--- src/rtl/uart_pkg.sv ---
// Shared UART definitions: parity encodings, receiver state encoding and small
// helpers used by both the transmitter and receiver.
package uart_pkg;

    localparam int PARITY_ODD   = 1;
    localparam int PARITY_MARK  = 2;
    localparam int PARITY_SPACE = 3;

    typedef enum logic [2:0] {
        IDLE   = 3'd0,
        START  = 3'd1,
        DATA   = 3'd2,
        PARITY = 3'd3,
        STOP   = 3'd4
    } rx_state_t;

    // Parity bit the line must carry for a character; unused upper bits must be 0.
    function automatic logic parity_expected(input int ptype, input logic [8:0] data);
        logic p;
        case (ptype)
            PARITY_ODD:   p = ~^data;
            PARITY_MARK:  p = 1'b1;
            PARITY_SPACE: p = 1'b0;
            default:      p = ^data;
        endcase
        return p;
    endfunction

    function automatic int clog2(input int value);
        int r;
        r = 0;
        for (int i = 0; i < 31; i++) begin
            if ((1 << i) < value) begin
                r = i + 1;
            end
        end
        return r;
    endfunction

endpackage

--- src/rtl/uart_rx_sync.sv ---
// Two-flop synchronizer for the serial line with a registered previous value,
// reset to the idle (high) level so reset release never looks like a start edge.
module uart_rx_sync (
    input  logic aclk,
    input  logic arst,
    input  logic rxd,
    output logic rxd_s,
    output logic fall
);

    logic meta;
    logic rxd_prev;

    always_ff @(posedge aclk) begin
        if (arst) begin
            meta     <= 1'b1;
            rxd_s    <= 1'b1;
            rxd_prev <= 1'b1;
        end else begin
            meta     <= rxd;
            rxd_s    <= meta;
            rxd_prev <= rxd_s;
        end
    end

    assign fall = rxd_prev & ~rxd_s;

endmodule

--- src/rtl/axis_uart_rx.sv ---
// Oversampling UART receiver with a one-character AXI-Stream output buffer;
// parity and framing errors travel with the character in tuser.
module axis_uart_rx
    import uart_pkg::*;
#(
    parameter int PARITY_ENA  = 0,
    parameter int PARITY_TYPE = 1,
    parameter int STOP_BITS   = 1,
    parameter int DATA_BITS   = 8,
    parameter int OVERSAMPLE  = 16
) (
    input  logic                 aclk,
    input  logic                 arst,
    input  logic                 rxd,
    input  logic                 uart_ena,
    output logic [DATA_BITS-1:0] m_axis_tdata,
    output logic                 m_axis_tvalid,
    input  logic                 m_axis_tready,
    output logic [1:0]           m_axis_tuser,
    output logic                 overrun
);

    localparam int TICK_W = clog2(OVERSAMPLE);
    localparam int BIT_W  = clog2(DATA_BITS);
    localparam logic [TICK_W-1:0] MID_TICK  = TICK_W'(OVERSAMPLE / 2 - 1);
    localparam logic [TICK_W-1:0] LAST_TICK = TICK_W'(OVERSAMPLE - 1);
    localparam logic [BIT_W-1:0]  LAST_BIT  = BIT_W'(DATA_BITS - 1);
    localparam logic              LAST_STOP = 1'(STOP_BITS - 1);

    rx_state_t            state;
    logic [TICK_W-1:0]    tick_cnt;
    logic [BIT_W-1:0]     bit_cnt;
    logic                 stop_cnt;
    logic [DATA_BITS-1:0] shreg;
    logic                 parity_err;
    logic                 frame_err;
    logic                 rxd_s;
    logic                 fall;
    logic                 sample;

    uart_rx_sync u_sync (
        .aclk  (aclk),
        .arst  (arst),
        .rxd   (rxd),
        .rxd_s (rxd_s),
        .fall  (fall)
    );

    // The start bit is checked at its middle; every later bit one full bit period on.
    assign sample = uart_ena && (tick_cnt == ((state == START) ? MID_TICK : LAST_TICK));

    always_ff @(posedge aclk) begin
        // NOTE: every register, the shift register included, is cleared by reset so a
        // mid-frame reset leaves no partial or buffered character behind.
        if (arst) begin
            state         <= IDLE;
            tick_cnt      <= '0;
            bit_cnt       <= '0;
            stop_cnt      <= 1'b0;
            shreg         <= '0;
            parity_err    <= 1'b0;
            frame_err     <= 1'b0;
            m_axis_tdata  <= '0;
            m_axis_tvalid <= 1'b0;
            m_axis_tuser  <= '0;
            overrun       <= 1'b0;
        end else begin
            overrun <= 1'b0;
            if (m_axis_tvalid && m_axis_tready) begin
                m_axis_tvalid <= 1'b0;
            end

            if (state != IDLE && uart_ena) begin
                tick_cnt <= sample ? '0 : tick_cnt + 1'b1;
            end

            case (state)
                IDLE: begin
                    if (fall) begin
                        tick_cnt   <= '0;
                        bit_cnt    <= '0;
                        stop_cnt   <= 1'b0;
                        parity_err <= 1'b0;
                        frame_err  <= 1'b0;
                        state      <= START;
                    end
                end
                START: begin
                    if (sample) begin
                        state <= rxd_s ? IDLE : DATA;
                    end
                end
                DATA: begin
                    if (sample) begin
                        shreg <= {rxd_s, shreg[DATA_BITS-1:1]};
                        if (bit_cnt == LAST_BIT) begin
                            bit_cnt <= '0;
                            state   <= (PARITY_ENA != 0) ? PARITY : STOP;
                        end else begin
                            bit_cnt <= bit_cnt + 1'b1;
                        end
                    end
                end
                PARITY: begin
                    if (sample) begin
                        parity_err <= (rxd_s != parity_expected(PARITY_TYPE, 9'(shreg)));
                        state      <= STOP;
                    end
                end
                STOP: begin
                    if (sample) begin
                        if (stop_cnt == LAST_STOP) begin
                            stop_cnt <= 1'b0;
                            state    <= IDLE;
                            // A full buffer that is not being drained loses the new frame.
                            if (!m_axis_tvalid || m_axis_tready) begin
                                m_axis_tvalid <= 1'b1;
                                m_axis_tdata  <= shreg;
                                m_axis_tuser  <= {frame_err | ~rxd_s, parity_err};
                            end else begin
                                overrun <= 1'b1;
                            end
                        end else begin
                            frame_err <= frame_err | ~rxd_s;
                            stop_cnt  <= 1'b1;
                        end
                    end
                end
                default: state <= IDLE;
            endcase
        end
    end

endmodule

--- config.mk ---
export PLATFORM = asap7
export DESIGN_NAME = axis_uart_rx
export DESIGN_NICKNAME = d
export VERILOG_FILES = /design/src/rtl/uart_pkg.sv /design/src/rtl/uart_rx_sync.sv /design/src/rtl/axis_uart_rx.sv
export SDC_FILE = /design/constraint.sdc
export NUM_CORES = 1
export LEC_CHECK = 0
export ABC_AREA = 1
export BUFFER_PORTS_ARGS = -buffer_cell BUFx3_ASAP7_75t_R
export CAP_MARGIN = 40
export CORE_MARGIN = 2
export CORE_UTILIZATION = 45
export CORNER = TC
export CTS_CLUSTER_DIAMETER = 50
export DETAILED_ROUTE_END_ITERATION = 8
export PLACE_DENSITY = 0.7
export SLEW_MARGIN = 10
export SYNTH_ARGS = -nofsm -noshare
export SYNTH_HDL_FRONTEND = slang
export SYNTH_SLANG_ARGS = --single-unit
export TNS_END_PERCENT = 50
--- constraint.sdc ---
# times in ps, capacitances in fF
create_clock -name aclk -period 284 [get_ports aclk]
set_input_delay 28.4 -clock aclk [delete_from_list [all_inputs] [get_ports aclk]]
set_output_delay 28.4 -clock aclk [all_outputs]
set_load 1 [all_outputs]
==> run metrics, run 1 <==
max_slew headroom 0.717; maximum VDD drop approximately 2.4 mV; routed length on M2 178 um; ys async rst share 0; clk buf depth 2; Sequential Power Share 0.481; class of the worst hold path in -> reg; global-route wire length before repair between 600 and 700 um; Post-Syn Area ~27 sq um; largest area contributor in the netlist DFFHQNx1; CP peak stage delay between 70 and 80 ps; crit share post-route 0.959; adder-cell share of the synthesized area 0; Seq cells post-synth 35; post-DP HPWL approximately 310 um; vias post-DR around 1600; number of library cell types mapped by synthesis 29; Leak Pwr approximately 0.028 uW; main combinational cell family by area after synthesis simple AND/OR/NAND/NOR gates; Compound-Gate Fraction of Synth Area 0.219; syn_area_per_cell roughly 0.13 sq um; GR Overflow Total 0; initial DRC count 34; Setup WS pre-CTS roughly 15 ps; clock root cell BUFx2; sw frac 0.328; Setup violations, final 0; Routed WL between 300 and 400 um; top cells by area, synth DFFHQNx1, AOI21x1, AO21x1; core box area about 58 sq um; Fmax about 3700 MHz; Post-CTS Setup Inserts 0; residual DRC count 0; pin count of the biggest net entering global routing 23; Worst-Margin Slew 90.6 ps; Max stage delay cell, worst path DFFHQNx2; clk slew on worst S/H paths approximately 33 ps; Critical Path Start Type flip-flop; Period minus WS final roughly 270 ps; effective utilization at floorplan 0.470; Power Internal between 200 and 250 uW; gr usage total 0.0376; Row Count 28; final setup margin approximately 12 ps; Placed Cells between 200 and 300; Clock Skew roughly 5 ps; Clock Power Share 0.243; top cell type's share of synthesized area 0.372; CTS tree done; Critical Path, Cell by Cell NAND2x1 > OAI21x1 > NAND2x2 > NOR2x2 > NAND2x2 > INVx3 > AO21x1 > AOI21x1; WL M3 about 170 um; cells after synthesis 213; WP data arrival just over 300 ps; max-slew violations 0; leading post-synthesis cells by instance count DFFHQNx1, INVx1, AOI21x1, AO21x1, NAND2x1; RSZ-0062 raised after global routing no; M4 wire length around 26 um; most used cell, CP NAND2x2; H-tree depth 2; routed length per instance between 1 and 1.5 um; Die Wd around 12 um; top-count cell post-synth DFFHQNx1; Area growth, synth to finish 11.7%; final cell count without fillers about 290; I/O pins 17; ys flop type DFFHQNx1; xor/xnor share of the synthesized area 0.0643; critical path class reg -> reg; vias in the first global route about 1500; Worst-Skew Late Latency about 52 ps; Comb power frac 0.276; crit-path max FO 12; n_diodes 0; First-pass DRT Iterations 2; Max Cap Violations 0; Clock Sink Count 35; final hold violation count 0; post-route ant nets 0; clock buffer count from CTS 5; Critical Path RT between 300 and 400 ps; Vias/cell 5.56; PortBufs 16; sequential area share after synthesis 0.372; die area approximately 140 sq um; CP Capture Type flip-flop; Layout Nets roughly 240; syn_nets between 200 and 250; simple-gate share of the synthesized area 0.246; pwr/cell area 10900 nW/um^2; yosys warns 1; setup tns final 0 ps; sw power 110 uW; Die Ht roughly 12 um; status finished clean; layout cell share with drive strength beyond 1 0.305; routability cong. 0.550
[cell type report]
type | instances | area (sq um)
timing repair buffer | 20 | 1.72
sequential | 35 | 10.2
clock buffer | 8 | 0.671
inverter | 38 | 1.87
multi-input combinational | 132 | 14.6
tap | 56 | 1.63
fill | 327 | 27.7
[state kept, by name, indices dropped and copies added, names as in the netlist]
signal,cells
u_sync.rxd_s,1
m_axis_tdata,8
frame_err,1
state,3
shreg,8
parity_err,1
u_sync.meta,1
m_axis_tvalid,1
overrun,1
m_axis_tuser,2
u_sync.rxd_prev,1
tick_cnt,4
bit_cnt,3
[power groups by stage]
stage                     logic [uW]  clock network [uW]  registers, uW
final                           92.3                81.3            161
after global routing            96.9                87.4            161
after CTS                       92.9                82.5            161
after detailed placement        92.1                   0            168
after global placement          92.1                   0            167
after floorplan                 84.8                   0            166
[worst paths after layout]
kind / from / to / slack (ps) / cells after the start
max reg2reg: state[2]$_SDFFE_PP0P_ / m_axis_tdata[0]$_SDFFE_PP0P_ / 12 / 8
min reg2reg: u_sync.meta$_SDFF_PP1_ / u_sync.rxd_s$_SDFF_PP1_ / 45 / 1
min: arst / parity_err$_SDFFE_PP0P_ / 4 / 3
max: state[2]$_SDFFE_PP0P_ / m_axis_tdata[0]$_SDFFE_PP0P_ / 12 / 8
[critical path: cells and delay by family (launching register included)]
kind	cells	cell delay [ps]
and+or+nand+nor	4	90
AOI/OAI and AO/OA	3	61
buffers and inverters	1	24
DFF	1	79
[kinds of logic (layout without fill, tap and decap cells)]
family	Yosys count	in the layout
buffers and inverters	46	66
DFF	35	35
xor gates and xnor gates	11	11
AOI/OAI and AO/OA	57	57
and+or+nand+nor	64	64
[cells in the final DEF (no fill, tap or decap), types with 2 or more instances in the layout]
cell type	count
OR3x1	10
DFFHQNx1	34
INVx2	6
BUFx4f	2
AOI21x1	26
BUFx3	18
NOR2x1	10
NOR2x2	3
NAND2x1	15
AO21x1	22
INVx3	2
OAI21x1	4
NAND3x1	4
BUFx2	8
INVx1	29
XNOR2x2	2
NAND2x2	6
XOR2x2	9
OA21x2	3
AND3x1	6
AND2x2	5
[timing repair]
item	CTS	global route
setup endpoints to repair	0	2
endpoints found under the hold margin	3	0
hold buffers	2	0
resized for setup	0	1
[metal layers]
layer  up-vias  global-route usage  share of wire
M1         711                   -              -
M2         847              0.0929           0.46
M3          37              0.0647           0.45
M4          12              0.0165          0.067
M5           0              0.0110          0.023
M6           0                   0              0
M7           -                   0              0
[metrics by stage]
step	cell area (sq um)	hold slack (ps)	total power, uW	utilization
after global placement	29.8	46.9	259	0.511
after detailed placement	29.8	46.3	260	0.511
after CTS	30.6	2.30	336	0.525
after floorplan	27.5	38.5	251	-
after global routing	30.7	0.451	346	0.525
final	30.7	3.78	335	0.525
No activity file was read; power rests on OpenSTA's default activity.
==> inputs of run 2 (changes only) <==
CORE_UTILIZATION = 35   (was 45)
PLACE_DENSITY = 0.58   (was 0.7)
==> run 2 against run 1 <==
Core utilization fell by 12 points. Cell area rose by 0.57%. Clock power is 13% lower. Die area increased by 18%. Largest power group unchanged. Critical path depth is the same. Sequential cell count did not move. Non-clock buffer count grew 1. Critical endpoint is now m_axis_tdata[4]$_SDFFE_PP0P_. Clock-buffer cell count shrank 2. Register-to-register slack better by 3 ps. Wire length increased by 8.0%. Via count is 1.1% higher.
==> run metrics, run 2 (synthesized netlist as in run 1, its figures left out) <==
pin count of the biggest net entering global routing 16; Period minus WS final 270 ps; M4 GRT Util 0.0113; setup tns final 0 ps; Setup violations, final 0; residual DRC count 0; n_diodes 0; max_slew headroom 0.720; GR peak layer M2; Reg-to-Reg End m_axis_tdata[4]$_SDFFE_PP0P_; crit share post-route 0.950; PortBufs 16; Max Cap Violations 0; Worst-Skew Late Latency between 50 and 60 ps; gr usage total 0.0327; destination of the critical timing path m_axis_tdata[4]$_SDFFE_PP0P_; critical path class reg -> reg; Worst-Margin Slew about 90 ps; initial DRC count 17; post-DP HPWL between 300 and 400 um; sw power 110 uW; Clock Skew ~4.1 ps; vias in the first global route about 1500; Layout Nets between 200 and 250; First-pass DRT Iterations 2; Fillers 408; commonest non-fill, non-tap cell in the layout DFFHQNx1; crit path from state[1]$_SDFFE_PP0P_; layout cell share with drive strength beyond 1 0.309; Comb power frac 0.286; CP Capture Type flip-flop; Fmax 3710 MHz; final setup margin 14.3 ps; Row Count 32; clock buffer count from CTS 5; WP data arrival 308 ps; vias post-DR roughly 1600; effective utilization at floorplan 0.361; Leak Pwr ~0.029 uW; Area growth, synth to finish 12.3%; GR Overflow Total 0; CTS tree done; Setup WS pre-CTS between 10 and 15 ps; global-route wire length before repair 718 um; Sequential Power Share 0.497; class of the worst hold path in -> reg; commonest cells after routing, fill and taps aside DFFHQNx1, INVx1, AOI21x1; routed length per instance approximately 1.4 um; H-tree depth 2; Die Wd about 13 um; M4 wire length around 20 um; M3 usage 0.0580; RSZ-0062 raised after global routing no; status finished clean; biggest regs m_axis_tdata: 8 flops, shreg: 8 flops, tick_cnt: 4 flops; Vias/cell 5.47; Die Ht ~13 um; routability cong. roughly 0.54; M2 GRT Util 0.0782; worst reg2reg path depth 8; final hold violation count 0; crit-path max FO 12; core box area about 76 sq um; clock root cell BUFx2; Clock Sink Count 35; Critical Path Start Type flip-flop; Routed WL 419 um; FF-to-FF Start state[1]$_SDFFE_PP0P_; die area ~170 sq um; maximum VDD drop approximately 2.5 mV; WL M3 191 um; sw frac 0.338; clk slew on worst S/H paths ~31 ps; max-slew violations 0; I/O pins 17; R2R Setup Slk around 14 ps; Critical Path RT 322 ps; pwr/cell area around 11000 nW/um^2; Power Internal 215 uW; Clock Power Share 0.217; clk buf depth 2; routed length on M2 193 um; post-route ant nets 0
## run 2: metrics by stage
| step | cell area [sq um] | hold slack [ps] | power, uW | instances | utilization |
|---|---|---|---|---|---|
| after floorplan | 27.5 | 38.5 | 251 | 213 | - |
| after detailed placement | 30.0 | 46.0 | 259 | 286 | 0.394 |
| after CTS | 30.6 | 7.69 | 325 | 295 | 0.403 |
| final | 30.8 | 10.2 | 325 | 297 | 0.405 |
| after global placement | 30.0 | 46.8 | 259 | 286 | 0.394 |
| after global routing | 30.8 | 5.53 | 336 | 297 | 0.405 |
## run 2: critical path, cell delays in order (launching register included)
cell	delay (ps)
DFFHQNx2	80
NAND2x1	20
OAI21x1	19
NAND2x2	21
NOR2x2	18
NAND2x2	29
INVx3	25
AO21x1	29
AOI21x1	13
## run 2: what timing repair did
item / CTS / global route
hold buffers: 2 / 0
endpoints found under the setup margin: 0 / 10
gates resized for setup: 0 / 2
setup buffers: 0 / 2
endpoints found under the hold margin: 8 / 0
## run 2: power groups by stage
| stage | sequential (uW) | combinational [uW] | clock [uW] |
|---|---|---|---|
| after CTS | 161 | 92.6 | 72.1 |
| after global placement | 167 | 92.1 | 0 |
| after floorplan | 166 | 84.8 | 0 |
| after global routing | 162 | 98.4 | 75.8 |
| final | 161 | 93.0 | 70.4 |
| after detailed placement | 167 | 91.8 | 0 |
## run 2: layout make-up
class,count,area [sq um],area share
multi-input combinational,132,14.6,0.472
sequential,35,10.2,0.332
inverter,38,1.87,0.0605
clock inverter,1,0.0729,0.00236
clock buffer,6,0.437,0.0142
timing repair buffer,21,1.81,0.0586
tap,64,1.87,0.0605
## run 2: layer usage
layer,part of all wire,vias up
M7,0,-
M4,0.048,11
M2,0.46,864
M1,-,712
M5,0.033,0
M6,0,0
M3,0.46,37
## run 2: how the worst min path moves through the flow
stage	startpoint	depth (start not counted)	slack, ps	end
finish	rxd	3	10	u_sync.meta$_SDFF_PP1_
global placement	u_sync.meta$_SDFF_PP1_	1	47	u_sync.rxd_s$_SDFF_PP1_
CTS	rxd	3	8	u_sync.meta$_SDFF_PP1_
detailed placement	u_sync.meta$_SDFF_PP1_	1	46	u_sync.rxd_s$_SDFF_PP1_
floorplan	rxd	1	39	u_sync.meta$_SDFF_PP1_
global route	rxd	3	6	u_sync.meta$_SDFF_PP1_
==> inputs of run 3 (changes only) <==
ABC_CLOCK_PERIOD_IN_PS = 284   (was default)
CORE_ASPECT_RATIO = 0.75   (was default)
REMOVE_ABC_BUFFERS = 1   (was default)
==> run 3 against run 2 <==
Sequential cell count unchanged. Cell area shrank 0.38%. Non-clock buffer count unchanged. Clock-buffer cell count is 2 higher. Global-route usage rose by 0.053 points. Critical path depth unchanged. Fmax grew 0.67%. Highest routed layer unchanged.
==> run metrics, run 3 (synthesized netlist as in run 1, its figures left out) <==
status finished clean; n_diodes 0; biggest regs m_axis_tdata: 8 flops, shreg: 8 flops, tick_cnt: 4 flops; maximum VDD drop about 2.6 mV; Placed Cells between 200 and 300; initial DRC count 27; Bufs and invs on worst path 1; layout cell share with drive strength beyond 1 0.303; Max stage delay cell, worst path DFFHQNx1; Vias/cell roughly 5.6; routed length per instance approximately 1.5 um; Reg-to-Reg End m_axis_tdata[2]$_SDFFE_PP0P_; Critical Path RT approximately 320 ps; GR Overflow Total 0; max-slew violations 0; RSZ-0062 raised after global routing no; Leak Pwr 0.0287 uW; cell family with most CP delay simple AND/OR/NAND/NOR gates; residual DRC count 0; WHS Path Cells 3; crit share post-route 0.943; gr usage total 0.0332; CP peak stage delay 75 ps; commonest non-fill, non-tap cell in the layout DFFHQNx1; global-route wire length before repair ~700 um; Area growth, synth to finish 11.9%; vias post-DR 1624; Clock Power Share 0.253; First-pass DRT Iterations 2; hold path endpoint u_sync.meta$_SDFF_PP1_; max_slew headroom 0.774; Die Ht around 12 um; critical path class reg -> reg; pwr/cell area ~11000 nW/um^2; PortBufs 16; I/O pins 17; CP Capture Type flip-flop; Setup violations, final 0; most used cell, CP NAND2x2; sw frac 0.319; Fmax around 3700 MHz; Worst-Margin Slew approximately 72 ps; Max Cap Violations 0; clk slew on worst S/H paths ~28 ps; die area between 150 and 200 sq um; final cell count without fillers 288; Die Wd ~14 um; setup tns final 0 ps; Routed WL between 400 and 500 um; effective utilization at floorplan 0.371; commonest cells after routing, fill and taps aside DFFHQNx1, INVx1, AOI21x1; pin count of the biggest net entering global routing 15; post-route ant nets 0; Fillers between 300 and 400; crit-path max FO 12; Comb power frac 0.272; clk buf depth 2; HP Start rxd; Critical Path, Cell by Cell NAND2x1 > OAI21x1 > NAND2x2 > NOR2x2 > NAND2x2 > INVx3 > AO21x1 > AOI21x1; Row Count 27; worst reg2reg path depth 8; sw power about 110 uW; FF-to-FF Start state[2]$_SDFFE_PP0P_; vias in the first global route ~1500; clock root cell BUFx2; core box area roughly 74 sq um; Critical Path Start Type flip-flop; Clock Sink Count 35; Clock Skew roughly 5.3 ps; Worst-Skew Late Latency 51 ps; final core occ 0.415; H-tree depth 2; clock buffer count from CTS 5; routability cong. about 0.54; Power Internal 230 uW; class of the worst hold path in -> reg; post-DP HPWL approximately 330 um; Layout Nets approximately 240; final hold violation count 0; CTS tree done; WP data arrival 306 ps; R2R Setup Slk 16 ps; Sequential Power Share 0.475; Period minus WS final 268 ps
-- run 3: cell count changes in the layout (fill, tap and decap cells not counted), sizes merged --
cell,previous run,this run
BUF,27,29
INV,39,38
-- run 3: area by class of cell --
cell class | instances | area (sq um) | share of cell area
flip-flops and latches | 35 | 10.2 | 0.332
repair buffers | 21 | 1.81 | 0.0589
multi-input cells | 132 | 14.6 | 0.474
clock buffers | 8 | 0.714 | 0.0233
well taps | 54 | 1.57 | 0.0513
inverters | 38 | 1.87 | 0.0607
-- run 3: per-layer routing --
metal	up-vias	track usage	wire length (um)
M7	-	0	0
M2	852	0.0893	220
M4	13	0.0114	22
M1	713	-	-
M5	0	0.0130	13
M3	46	0.0500	163
M6	0	0	0
-- run 3: power by group through the flow --
stage          sequential, uW  clock, uW  combinational [uW]
6_report                  161       85.5                91.9
5_1_grt                   161       92.3                96.8
4_1_cts                   161       87.5                92.8
3_5_place_dp              167          0                92.2
3_3_place_gp              167          0                92.7
2_1_floorplan             167          0                81.3
-- run 3: worst max path at each step --
| stage | startpoint | to | slack (ps) | depth (start not counted) |
|---|---|---|---|---|
| 4_1_cts | state[2]$_SDFFE_PP0P_ | m_axis_tdata[3]$_SDFFE_PP0P_ | 13 | 8 |
| 3_5_place_dp | state[2]$_SDFFE_PP0P_ | m_axis_tdata[3]$_SDFFE_PP0P_ | 13 | 8 |
| 3_3_place_gp | state[2]$_SDFFE_PP0P_ | m_axis_tdata[3]$_SDFFE_PP0P_ | 15 | 8 |
| 2_1_floorplan | state[2]$_SDFFE_PP0P_ | m_axis_tdata[0]$_SDFFE_PP0P_ | 31 | 8 |
| 5_1_grt | state[2]$_SDFFE_PP0P_ | m_axis_tuser[1]$_SDFFE_PP0P_ | 1 | 8 |
| 6_report | state[2]$_SDFFE_PP0P_ | m_axis_tdata[2]$_SDFFE_PP0P_ | 16 | 8 |
-- run 3: timing repair --
item | CTS | global route
resized for setup | 0 | 0
hold buffers | 2 | 0
setup buffers | 0 | 0
endpoints found under the hold margin | 12 | 0
-- run 3: worst min-delay path, stage by stage --
cell	delay, ps
BUFx2	15
BUFx3	16
OR2x2	21
-- run 3: through the flow --
| step | worst slack [ps] | area (sq um) | hold WS, ps | total power (uW) |
|---|---|---|---|---|
| floorplan | 30.7 | 26.6 | 23.1 | 248 |
| global placement | 15.3 | 29.9 | 46.2 | 260 |
| detailed placement | 12.8 | 29.9 | 46.6 | 260 |
| CTS | 13.1 | 30.7 | 10.9 | 341 |
| global route | 0.962 | 30.7 | 8.51 | 350 |
| finish | 16.1 | 30.7 | 13.3 | 338 |
